[config.mk]
export PLATFORM = ihp-sg13g2
export DESIGN_NAME = vga_sync
export DESIGN_NICKNAME = d
export VERILOG_FILES = /design/src/rtl/vga_timing_pkg.sv /design/src/rtl/mod_counter.sv /design/src/rtl/vga_sync.sv
export SDC_FILE = /design/constraint.sdc
export NUM_CORES = 1
export LEC_CHECK = 0
export BUFFER_PORTS_ARGS = -buffer_cell sg13g2_buf_2
export CORE_AREA = 30 30 103 106
export DETAILED_ROUTE_END_ITERATION = 12
export DIE_AREA = 0 0 133 136
export PLACE_DENSITY_LB_ADDON = 0.3
export RECOVER_POWER = 25
export REMOVE_ABC_BUFFERS = 1
export SYNTH_ARGS = -nofsm -noshare
export SYNTH_HDL_FRONTEND = slang
export SYNTH_SLANG_ARGS = --single-unit
[constraint.sdc]
create_clock -name clk -period 1.1 [get_ports clk]
set_input_delay 0.165 -clock clk [delete_from_list [all_inputs] [get_ports clk]]
set_output_delay 0.165 -clock clk [all_outputs]
set_load 0.02 [all_outputs]
[src/rtl/vga_timing_pkg.sv]
// Default 640x480@60 timing constants shared by vga_sync and downstream pixel generators.
package vga_timing_pkg;

    localparam int CNT_W = 10;

    localparam int H_VIS = 640;
    localparam int H_FP  = 16;
    localparam int H_SW  = 96;
    localparam int H_BP  = 48;
    localparam int H_TOT = H_VIS + H_FP + H_SW + H_BP;

    localparam int V_VIS = 480;
    localparam int V_FP  = 10;
    localparam int V_SW  = 2;
    localparam int V_BP  = 33;
    localparam int V_TOT = V_VIS + V_FP + V_SW + V_BP;

    // True when pos lies in [lo, lo+len-1]; used for the sync pulse windows.
    function automatic logic in_window(input logic [CNT_W-1:0] pos, input int lo, input int len);
        return (int'(pos) >= lo) && (int'(pos) < lo + len);
    endfunction

endpackage

[src/rtl/mod_counter.sv]
// Enabled modulo-MOD counter with a programmable reset value; wrap flags the terminal count.
module mod_counter #(
    parameter int MOD     = 800,
    parameter int RST_VAL = MOD - 1,
    parameter int W       = 10
) (
    input  logic         clk,
    input  logic         clr,
    input  logic         en,
    output logic [W-1:0] count,
    output logic         wrap
);

    localparam logic [W-1:0] LAST = W'(MOD - 1);
    localparam logic [W-1:0] RST  = W'(RST_VAL);

    // wrap is combinational so the next stage can chain its enable in the same cycle.
    assign wrap = (count == LAST);

    always_ff @(posedge clk or posedge clr) begin
        if (clr) begin
            count <= RST;
        end else if (en) begin
            count <= wrap ? '0 : count + W'(1);
        end
    end

endmodule

[src/rtl/vga_sync.sv]
// VGA timing generator: pixel-rate strobe from dclk, h/v counters, registered syncs and ticks.
module vga_sync
    import vga_timing_pkg::*;
#(
    parameter int H_VIS = vga_timing_pkg::H_VIS,
    parameter int H_FP  = vga_timing_pkg::H_FP,
    parameter int H_SW  = vga_timing_pkg::H_SW,
    parameter int H_BP  = vga_timing_pkg::H_BP,
    parameter int V_VIS = vga_timing_pkg::V_VIS,
    parameter int V_FP  = vga_timing_pkg::V_FP,
    parameter int V_SW  = vga_timing_pkg::V_SW,
    parameter int V_BP  = vga_timing_pkg::V_BP
) (
    input  logic       clk,
    input  logic       clr,
    input  logic       dclk,
    output logic       hsync,
    output logic       vsync,
    output logic       video_on,
    output logic [9:0] x,
    output logic [9:0] y,
    output logic       line_tick,
    output logic       frame_tick
);

    localparam int H_TOT_P = H_VIS + H_FP + H_SW + H_BP;
    localparam int V_TOT_P = V_VIS + V_FP + V_SW + V_BP;

    logic       dclk_q;
    logic       pix_en;
    logic       h_wrap;
    logic       v_wrap;
    logic [9:0] h_nxt;
    logic [9:0] v_nxt;

    assign pix_en = dclk & ~dclk_q;

    // Reset to the last position so the first pixel strobe lands on (0,0) with both ticks.
    mod_counter #(.MOD(H_TOT_P), .RST_VAL(H_TOT_P - 1), .W(10)) u_h_cnt (
        .clk   (clk),
        .clr   (clr),
        .en    (pix_en),
        .count (x),
        .wrap  (h_wrap)
    );

    mod_counter #(.MOD(V_TOT_P), .RST_VAL(V_TOT_P - 1), .W(10)) u_v_cnt (
        .clk   (clk),
        .clr   (clr),
        .en    (pix_en & h_wrap),
        .count (y),
        .wrap  (v_wrap)
    );

    // Next-state counter values: decoding these keeps the syncs aligned with x/y.
    assign h_nxt = h_wrap ? '0 : x + 10'd1;
    assign v_nxt = !h_wrap ? y : (v_wrap ? '0 : y + 10'd1);

    always_ff @(posedge clk or posedge clr) begin
        if (clr) begin
            dclk_q     <= 1'b0;
            hsync      <= 1'b1;
            vsync      <= 1'b1;
            video_on   <= 1'b0;
            line_tick  <= 1'b0;
            frame_tick <= 1'b0;
        end else begin
            dclk_q     <= dclk;
            line_tick  <= pix_en & h_wrap;
            frame_tick <= pix_en & h_wrap & v_wrap;
            if (pix_en) begin
                hsync    <= ~in_window(h_nxt, H_VIS + H_FP, H_SW);
                vsync    <= ~in_window(v_nxt, V_VIS + V_FP, V_SW);
                video_on <= (int'(h_nxt) < H_VIS) && (int'(v_nxt) < V_VIS);
            end
        end
    end

endmodule

* Word-level counts from Yosys, hierarchy flattened
Cells that the tools add are included. W data, S select, Z words.
Word-level totals: memory bits (writable) 0, bits of input ports 3, output and inout port bits 25, bits in registers 26, bits in latches 0, bits in read-only memories 0, memories 0
Cells by class: order comparisons 6, shift operators 0, equal/unequal tests 2, div/mod/pow operators 0, bitwise logic cells 6, reductions and logical operators 3, add/subtract/negate cells 2, muxes and demuxes 3, multiply operators 0
Operators by type and width (count):
- $mux W10 | 3
- $add A10 B1 Y10 const B | 2
- $eq A10 B10 Y1 const B | 2
- $lt A10 B10 Y1 const B | 2
- $lt A10 B9 Y1 const B | 2
- $ge A10 B10 Y1 const B | 1
- $ge A10 B9 Y1 const B | 1
- $and A1 B1 Y1 | 3
- $logic_and A1 B1 Y1 | 3
- $not A1 Y1 | 3

* Depth between registers and ports, before layout
Gate-level depths: netlist of run 1.
depth in word-level cells 6, gate-level depth with buffers 8, gate-level depth less buffers 7

* By module
A second synthesis of run 1 with hierarchy kept.
Unflattened totals: cell total of the unflattened synthesis 144, area, all modules 2520.1 sq um
By module, submodules not included:
- mod_counter at u_v_cnt | area an instance 919.8 sq um, cells an instance 47, instances 1
- mod_counter at u_h_cnt | area an instance 912.6 sq um, cells an instance 51, instances 1
- vga_sync | area an instance 687.6 sq um, cells an instance 46, instances 1

* Least setup slack after synthesis of run 1
Ideal clock, no wire load.
kind register to register, start point register u_h_cnt.count[7], end point register u_v_cnt.count[8], setup time 126 ps, slack -106 ps, stages on the path, launching flop included 8, arrival time 1080 ps, cells stage by stage dfrbpq_1 buf_2 nor3_2 and3_1 nand2_2 nor2_2 nand4_1 xnor2_1
On the way: word-level cells in the longest chain between the ends 2
Ends and longest elaborated chain:
- from (decl) | RTL line mod_counter.sv:10 | output logic [W-1:0] count,
- from (signal assigned) | RTL line mod_counter.sv:24 | count <= wrap ? '0 : count + W'(1);
- $eq A10 B10 Y1 | RTL line mod_counter.sv:18 | assign wrap = (count == LAST);
- $and A1 B1 Y1 | RTL line vga_sync.sv:50 | .en (pix_en & h_wrap),
- to (signal assigned) | RTL line mod_counter.sv:24
- to (decl) | RTL line mod_counter.sv:10
Every way passes these cells. A chain may end at the register's enable or synchronous reset.

* Worst setup path after layout of run 1
start point register u_h_cnt.count[0], end point register u_v_cnt.count[7]
The elaborated chain is that of the path after synthesis.

==> results.json, run 1 <==
{
  "outcome": "finished with violations",
  "violations": "negative setup slack",
  "portBuffers": 27,
  "clk_pin_slew_ns": 0.05,
  "place_congestion": 0.4906,
  "fin_skew_ns": 0.004370,
  "worst_slew_pin_slew_ns": 0.2278,
  "drv_fanout": 0,
  "root_buffer": "buf_4",
  "layout_common_cells": "buf_2, buf_1, dfrbpq_1, inv_1, o21ai_1",
  "grt_pass1_wl_mm": 8.078,
  "timing.slew.headroom_pct": 90.91,
  "grt_max_degree": 9,
  "layout_commonest_cell": "buf_2",
  "clockBufferDepth": 2,
  "die_h_um": 136,
  "gr-total-overflow": 0,
  "synth_cell_type_count": 28,
  "fmax_ghz": 0.9041,
  "ys_seq_elements": 26,
  "dp.final_hpwl_mm": 4.079,
  "slew_viol_final": 0,
  "maxCapViolations": 0,
  "netlist_instances": 146,
  "tap_cells": 0,
  "clock_sinks": 26,
  "ctsHoldBuffers": 0,
  "diodes": 0,
  "worstSetupEndpointType": "flip-flop",
  "min_path_type": "in2reg",
  "drc_errors": 0,
  "cts_buffers": 5,
  "die-area_mm2": 0.01809,
  "clk_latency_ns": 0.20,
  "core_mm2": 0.005479,
  "die_x_um": 133,
  "power_leakage_nw": 163.2,
  "fin_tns_setup_ns": -0.009090,
  "h-tree-depth": 2,
  "grt_antenna_before_repair": 0,
  "crit_fanout": 4,
  "crit_type": "reg2reg",
  "syn_area_per_cell_um2": 16.64,
  "track_usage_pct": 4.075,
  "wl_per_cell_um": 23.99,
  "vias": 1274,
  "yosysSeqAreaShare_pct": 52.43,
  "cts_tree": "built",
  "hold_violations": 0,
  "rows": 20,
  "p_per_area_mw_per_mm2": 763.7,
  "nets": 219,
  "rsz0062_at_grt": "yes",
  "io_pins": 28,
  "period_share_pct": 100.6,
  "final_antenna_net_count": 0,
  "dp.cells": 204,
  "start_util_pct": 44.34,
  "ir_drop_uv": 3111,
  "crit_path_start_kind": "flip-flop",
  "crit_arrival_ns": 1.18,
  "area_delta_synth_final_pct": 26.96,
  "setup_viol": 3,
  "drt_pre_antenna_iters": 4,
  "finalWorstSetupSlack_ns": -0.006099,
  "synth_warnings": 1,
  "syn_area_mm2": 0.002429,
  "routed_via_density": 5.898,
  "final_cell_count_no_fill": 216,
  "grt_pass1_vias": 1281,
  "drt_iter0_drc": 91,
  "totalWireLength_mm": 5.182,
  "drive_gt1_share_pct": 26.85,
  "cp.required_ns": 1.18,
  "min_period_ns": 1.106
}
## metrics by stage
step                utilization, %  power, W  setup slack (ns)  hold slack (ns)  instance area, um2
floorplan                        -  0.001733          -0.08924           0.1972                2420
global placement             53.01  0.001943          0.001953           0.2686                2905
detailed placement           53.01  0.001955          -0.04970           0.2710                2905
CTS                          55.76  0.002366          -0.01311          0.05917                3055
global route                 56.29  0.002477          -0.06816          0.05437                3084
finish                       56.29  0.002356         -0.006099          0.07204                3084
## cells in the mapped netlist
cell      number  share of area, %
inv_1         16               3.6
or4_2          1              0.67
and3_1         3               1.6
inv_2          1              0.30
nand2b_1       3               1.1
nor3_1         9               3.4
o21ai_1       16               6.0
nor2b_2        1              0.52
xor2_1         3               1.8
nor2_1         8               2.4
a21oi_1        4               1.5
or2_1          1              0.37
nand3b_1       1              0.52
and2_1         4               1.5
nor4_1         2              0.90
nor2_2         1              0.45
nand3_1        7               2.6
nand2_1       14               4.2
a22oi_1        3               1.3
nor3_2         1              0.67
buf_2          1              0.37
nand4_1        4               1.8
nand2_2        1              0.45
xnor2_1       10               6.0
or3_1          1              0.52
nor4_2         1              0.90
mux2_1         3               2.2
dfrbpq_1      26                52
## logic make-up after synthesis
| group | Yosys count | synth area share, % |
|---|---|---|
| flops | 26 | 52.43 |
| mux | 3 | 2.241 |
| xor+xnor | 13 | 7.767 |
| simple gates | 63 | 24.50 |
| compound gates | 23 | 8.808 |
| buf+inv | 18 | 4.257 |
## final timing paths
kind                            slack, ns                      endpoint  cells after the start                          from
worst max register to register     -0.006  u_v_cnt.count[7]$_DFFE_PP0P_                      6  u_h_cnt.count[0]$_DFFE_PP1P_
max in group asynchronous            0.40  u_h_cnt.count[6]$_DFFE_PP0P_                      4                           clr
worst min-delay path                 0.07              dclk_q$_DFF_PP0_                      1                          dclk
worst max-delay path               -0.006  u_v_cnt.count[7]$_DFFE_PP0P_                      6  u_h_cnt.count[0]$_DFFE_PP1P_
worst min register to register       0.30             vsync$_DFFE_PP1P_                      2             vsync$_DFFE_PP1P_
min in group asynchronous            0.18           line_tick$_DFF_PP0_                      2                           clr
## worst max-delay path, cell delays in order, from the launching register on
cell	delay, ns
dfrbpq_2	0.20
nor4_2	0.16
and3_2	0.20
nand2_2	0.06
nor2_2	0.10
and3_1	0.17
xor2_1	0.10
## metal layers
layer   share of wire (%)  vias to the layer above  routed length [um]  global-route usage [%]
Metal1                  -                      658                   -                       -
Metal2                 53                      578                2723                   11.10
Metal3                 42                       38                2201                   5.896
Metal4                5.0                        0                 257                       0
Metal5                  0                        -                   0                       0
## layout make-up
| class | count | area [um2] |
|---|---|---|
| fillers | 317 | 2395 |
| repair buffers | 64 | 524.4 |
| clock buffers | 5 | 72.58 |
| clock inverters | 2 | 10.89 |
| multi-input cells | 102 | 1101 |
| inverters | 17 | 97.98 |
| flip-flops and latches | 26 | 1277 |
## sequential cells by signal, indices dropped and copies added, names as in the netlist
name,cells
vsync,1
u_v_cnt.count,10
hsync,1
frame_tick,1
dclk_q,1
line_tick,1
u_h_cnt.count,10
video_on,1
## report_power, final
group          switching (W)  total (W)  internal [W]
Sequential         0.0000558    0.00147       0.00141
Clock               0.000207   0.000381      0.000174
Combinational       0.000307   0.000508      0.000201
## timing repair
item | CTS | global route
pin swaps | 7 | 7
resized for setup | 10 | 9
setup buffers | 4 | 1
endpoints found under the setup margin | 9 | 14
Note: power is estimated with default switching activity, not from simulation.
==> inputs of run 2 (changes only) <==
- CELL_PAD_IN_SITES_DETAIL_PLACEMENT: unset -> 1
- CELL_PAD_IN_SITES_GLOBAL_PLACEMENT: unset -> 1
- CORE_AREA: 30 30 103 106 -> 30 30 121 124
- DIE_AREA: 0 0 133 136 -> 0 0 151 154
- SETUP_SLACK_MARGIN: unset -> 0.1
==> run 2 against run 1 <==
The flow still finishes with violations (negative setup slack). Sequential power about the same. Final area grew 1.6%. First-iteration DRC count fell by 40%. Final cell count is 1.9% higher. Register-to-register slack lost 0.05 ns. Via count is 2.4% lower. Global-route usage decreased by 0.50 points. Sequential share of layout area fell by 0.73 points. Maximum frequency is 4.3% lower. Wire length up 15%. Critical endpoint unchanged.
==> results.json, run 2 (synthesis gave the netlist of run 1 again) <==
{
  "cts_buffers": 5,
  "critPathLaunch": "u_h_cnt.count[2]$_DFFE_PP1P_",
  "ctsHoldBuffers": 0,
  "post-place-ws_ns": -0.08880,
  "maxCapViolations": 0,
  "rsz0062_at_grt": "yes",
  "drt_pre_antenna_iters": 4,
  "drv_fanout": 0,
  "gr-total-overflow": 0,
  "grt_max_degree": 9,
  "root_buffer": "buf_4",
  "clock_sinks": 26,
  "hold_violations": 0,
  "worstReg2RegStart": "u_h_cnt.count[2]$_DFFE_PP1P_",
  "cp_cell_sequence": "nor4_2 -> and3_2 -> nand2_2 -> nor2_2 -> and3_1 -> xor2_1",
  "crit_buf_inv": 0,
  "p_per_area_mw_per_mm2": 761.6,
  "crit_arrival_ns": 1.23,
  "drt_iter0_drc": 55,
  "grt_antenna_before_repair": 0,
  "r2r_cells": 6,
  "die_x_um": 151,
  "outcome": "finished with violations",
  "worstSetupEndpointType": "flip-flop",
  "totalWireLength_mm": 5.967,
  "portBuffers": 27,
  "die_h_um": 154,
  "crit_path_max_incr_delay_ns": 0.20,
  "hp-start": "dclk",
  "core_mm2": 0.008230,
  "crit_path_start_kind": "flip-flop",
  "slew_viol_final": 0,
  "fin_skew_ns": 0.006254,
  "r2r_end": "u_v_cnt.count[7]$_DFFE_PP0P_",
  "crit_type": "reg2reg",
  "drive_gt1_share_pct": 26.82,
  "final_antenna_net_count": 0,
  "setup_viol": 10,
  "metal3_length_mm": 2.439,
  "hold_depth": 1,
  "place_congestion": 0.4937,
  "clk_latency_ns": 0.20,
  "rrSetupSlack_ns": -0.06,
  "fmax_ghz": 0.8652,
  "tap_cells": 0,
  "wl_metal2_mm": 3.473,
  "cp.required_ns": 1.17,
  "finalWorstSetupSlack_ns": -0.05578,
  "crit_family": "simple AND/OR/NAND/NOR gates",
  "vias": 1243,
  "crit_fanout": 4,
  "clk_pin_slew_ns": 0.05,
  "ir_drop_uv": 3851,
  "largestRegisters": "u_h_cnt.count x10, u_v_cnt.count x10",
  "track_usage_pct": 3.572,
  "grt_pass1_wl_mm": 9.100,
  "layout_common_cells": "buf_1, buf_2, dfrbpq_1, inv_1, o21ai_1",
  "clockBufferDepth": 2,
  "dp.final_hpwl_mm": 4.636,
  "start_util_pct": 29.52,
  "worst_slew_pin_slew_ns": 0.2531,
  "fillCellCount": 603,
  "min_to": "dclk_q$_DFF_PP0_",
  "rows": 24,
  "grt_pass1_vias": 1329,
  "io_pins": 28,
  "period_share_pct": 105.1,
  "drc_errors": 0,
  "power_leakage_nw": 310.1,
  "h-tree-depth": 2,
  "cts_tree": "built",
  "p_total_w": 0.002388,
  "critPathSlowestCell": "dfrbpq_2",
  "timing.slew.headroom_pct": 89.90,
  "wl_metal4_um": 55,
  "die-area_mm2": 0.02325,
  "min_period_ns": 1.156,
  "diodes": 0,
  "nets": 223,
  "routed_via_density": 5.650,
  "area_delta_synth_final_pct": 29.05,
  "violations": "negative setup slack",
  "wl_per_cell_um": 27.12,
  "layout_commonest_cell": "buf_1",
  "min_path_type": "in2reg"
}
==> run 2: repair_timing <==
| action | 4_1_cts | 5_1_grt |
|---|---|---|
| resized for setup | 20 | 4 |
| pin swaps | 15 | 6 |
| endpoints found under the setup margin | 17 | 24 |
| hold endpoints to repair | 0 | 0 |
| setup buffers | 7 | 0 |
==> run 2: cell type report <==
cell class,count,area [um2],area share (%)
sequential,26,1276,40.68
clock buffer,5,72.58,2.315
timing repair buffer,68,569.7,18.17
multi-input combinational,102,1109,35.36
inverter,17,97.98,3.125
clock inverter,2,10.89,0.3472
==> run 2: worst register-to-register path: stages, from the launching register on <==
cell and delay (ns):
dfrbpq_2 0.20, nor4_2 0.17, and3_2 0.19, nand2_2 0.08, nor2_2 0.10, and3_1 0.16
xor2_1 0.11
==> run 2: per-layer routing <==
metal / share of wire (%) / global-route usage (%)
Metal2: 58 / 9.368
Metal3: 41 / 5.319
Metal4: 0.92 / 0
Metal5: 0 / 0
==> run 2: per-stage QoR <==
stage          cell area, um2  std cells  utilization [%]  TNS, ns  hold WS, ns
5_1_grt                  3135        220            38.10   -1.409      0.06945
3_3_place_gp             2914        206            35.41  -0.1587       0.2725
4_1_cts                  3128        220            38.01  -0.3887      0.06146
3_5_place_dp             2914        206            35.41  -0.6303       0.2748
2_1_floorplan            2420        145                -  -0.2384       0.1972
6_report                 3135        220            38.10  -0.2879      0.07603
==> run 2: how the worst max path moves through the flow <==
| stage | depth (start not counted) | slack (ns) | end |
|---|---|---|---|
| after global placement | 6 | -0.05 | video_on$_DFFE_PP0P_ |
| after CTS | 6 | -0.07 | u_v_cnt.count[7]$_DFFE_PP0P_ |
| final | 6 | -0.06 | u_v_cnt.count[7]$_DFFE_PP0P_ |
| after floorplan | 6 | -0.09 | u_v_cnt.count[8]$_DFFE_PP0P_ |
| after global routing | 6 | -0.13 | u_v_cnt.count[7]$_DFFE_PP0P_ |
| after detailed placement | 6 | -0.09 | u_v_cnt.count[8]$_DFFE_PP0P_ |
==> run 2: where the power goes <==
part	internal, W	total (W)	switching [W]
clock network	0.000174	0.000387	0.000212
logic	0.000206	0.000536	0.000330
registers	0.00141	0.00147	0.0000592
total	0.00179	0.00239	0.000601
==> inputs of run 3 (changes only) <==
- clock period: 1.1 -> 1.34 ns (I/O delays scaled with it)
==> run 3 against run 2 <==
The run now ends clean. Maximum frequency is 4.7% lower. Combinational power is 32% lower. Final cell count is 9.1% lower. Die area stayed put. Worst hold slack better by 0.035 ns. Sequential share of layout area is 3.0 points higher. Core utilization is 2.5 points lower. Global-route usage is 0.34 points lower. Clock power is 18% lower. Clock skew is 0.0022 ns lower.
==> results.json, run 3 (synthesis gave the netlist of run 1 again) <==
{
  "outcome": "finished clean",
  "fin_skew_ns": 0.004074,
  "rows": 24,
  "clk_latency_ns": 0.20,
  "io_pins": 28,
  "fmax_ghz": 0.8246,
  "die-area_mm2": 0.02325,
  "layout_commonest_cell": "buf_2",
  "maxCapViolations": 0,
  "grt_pass1_vias": 1284,
  "wl_per_cell_um": 26.66,
  "fillCellCount": 599,
  "routed_via_density": 5.725,
  "diodes": 0,
  "crit_fanout": 4,
  "portBuffers": 27,
  "core_mm2": 0.008230,
  "dp.final_hpwl_mm": 4.222,
  "tap_cells": 0,
  "nets": 203,
  "die_h_um": 154,
  "clock_sinks": 26,
  "track_usage_pct": 3.230,
  "p_per_area_mw_per_mm2": 652.2,
  "worst_slew_pin_slew_ns": 0.2629,
  "grt_antenna_before_repair": 0,
  "cts_buffers": 5,
  "fin_area_mm2": 0.002927,
  "drt_iter0_drc": 46,
  "dpl_cell_area_mm2": 0.002789,
  "start_util_pct": 29.52,
  "cts_tree": "built",
  "vias": 1145,
  "drive_gt1_share_pct": 22.00,
  "final_antenna_net_count": 0,
  "drc_errors": 0,
  "hold_violations": 0,
  "timing.slew.headroom_pct": 89.52,
  "grt_pass1_wl_mm": 8.272,
  "final_cell_count_no_fill": 200,
  "setup_viol": 0,
  "die_x_um": 151,
  "dp.cells": 189,
  "grt_max_degree": 9,
  "fin_tns_setup_ns": 0,
  "clockBufferDepth": 2,
  "largestRegisters": "u_h_cnt.count x10, u_v_cnt.count x10",
  "ir_drop_uv": 7072,
  "root_buffer": "buf_4",
  "crit_type": "reg2reg",
  "drt_pre_antenna_iters": 4,
  "r2r_end": "u_v_cnt.count[7]$_DFFE_PP0P_",
  "place_congestion": 0.4932,
  "clk_pin_slew_ns": 0.05,
  "crit_path_start_kind": "flip-flop",
  "worstReg2RegStart": "u_h_cnt.count[0]$_DFFE_PP1P_",
  "slew_viol_final": 0,
  "min_path_type": "in2reg",
  "r2r_cells": 6,
  "min_period_ns": 1.213,
  "area_delta_synth_final_pct": 20.46,
  "hp-start": "dclk",
  "hold_depth": 1,
  "min_to": "dclk_q$_DFF_PP0_",
  "power_leakage_nw": 326.5,
  "layout_common_cells": "buf_2, dfrbpq_1, buf_1, inv_1, o21ai_1",
  "h-tree-depth": 2,
  "rrSetupSlack_ns": 0.13,
  "crit_arrival_ns": 1.29,
  "gr-total-overflow": 0,
  "cp.required_ns": 1.42,
  "rsz0062_at_grt": "yes",
  "worstSetupEndpointType": "flip-flop",
  "drv_fanout": 0,
  "totalWireLength_mm": 5.331,
  "period_share_pct": 90.50
}
-- run 3: changes by cell type in the layout (fill, tap and decap cells not counted), moves of 2 or more --
cell	delta
buf_2	-7
nor2_2	-4
dfrbpq_2	+2
buf_1	-12
nand2_2	-2
nand2_1	+2
nor2_1	+4
dfrbpq_1	-2
-- run 3: how the worst max path moves through the flow --
stage,to,cells past startpoint,slack (ns),from
6_report,u_v_cnt.count[7]$_DFFE_PP0P_,6,0.13,u_h_cnt.count[0]$_DFFE_PP1P_
5_1_grt,u_v_cnt.count[7]$_DFFE_PP0P_,6,0.06,u_h_cnt.count[0]$_DFFE_PP1P_
4_1_cts,u_v_cnt.count[4]$_DFFE_PP0P_,6,0.11,u_h_cnt.count[4]$_DFFE_PP1P_
3_5_place_dp,u_v_cnt.count[8]$_DFFE_PP0P_,6,0.11,u_h_cnt.count[0]$_DFFE_PP1P_
3_3_place_gp,u_v_cnt.count[8]$_DFFE_PP0P_,6,0.14,u_h_cnt.count[0]$_DFFE_PP1P_
2_1_floorplan,u_v_cnt.count[8]$_DFFE_PP0P_,6,0.15,u_h_cnt.count[0]$_DFFE_PP1P_
-- run 3: cell type report --
class,count,area (um2),area share (%)
Sequential cell,26,1279,43.71
Multi-Input combinational cell,102,1071,36.58
Timing Repair Buffer,48,395.5,13.52
Inverter,17,97.98,3.348
Clock buffer,5,72.58,2.480
Clock inverter,2,10.89,0.3720
-- run 3: metrics by stage --
step | hold WS (ns) | util [%] | setup slack [ns] | power [W]
after CTS | 0.09601 | 34.90 | 0.1069 | 0.001910
final | 0.1105 | 35.56 | 0.1273 | 0.001909
after global placement | 0.2860 | 33.88 | 0.1392 | 0.001576
after detailed placement | 0.2868 | 33.88 | 0.1117 | 0.001585
after floorplan | 0.2332 | - | 0.1508 | 0.001423
after global routing | 0.1008 | 35.56 | 0.05686 | 0.002005
-- run 3: timing repair --
action                     4_1_cts  5_1_grt
hold buffers                     0        0
pin swaps                        1        4
setup buffers                    0        4
hold endpoints to repair         0        0
setup endpoints to repair        3        9
gates resized for setup          1        7
-- run 3: critical path: stages, from the launching register on --
cell and delay (ns):
dfrbpq_2 0.20, nor4_2 0.20, and3_2 0.21, nand2_2 0.10, nor2_2 0.12, and3_1 0.16
xor2_1 0.10
-- run 3: per-layer routing --
layer | global-route usage (%) | routed length [um]
Metal4 | 0 | 28
Metal3 | 5.350 | 2341
Metal5 | 0 | 0
Metal2 | 7.794 | 2962
-- run 3: report_power, final --
group / total, W / internal, W / switching [W]
logic: 0.000365 / 0.000144 / 0.000221
clock network: 0.000318 / 0.000143 / 0.000175
registers: 0.00123 / 0.00116 / 0.0000656
total: 0.00191 / 0.00145 / 0.000461
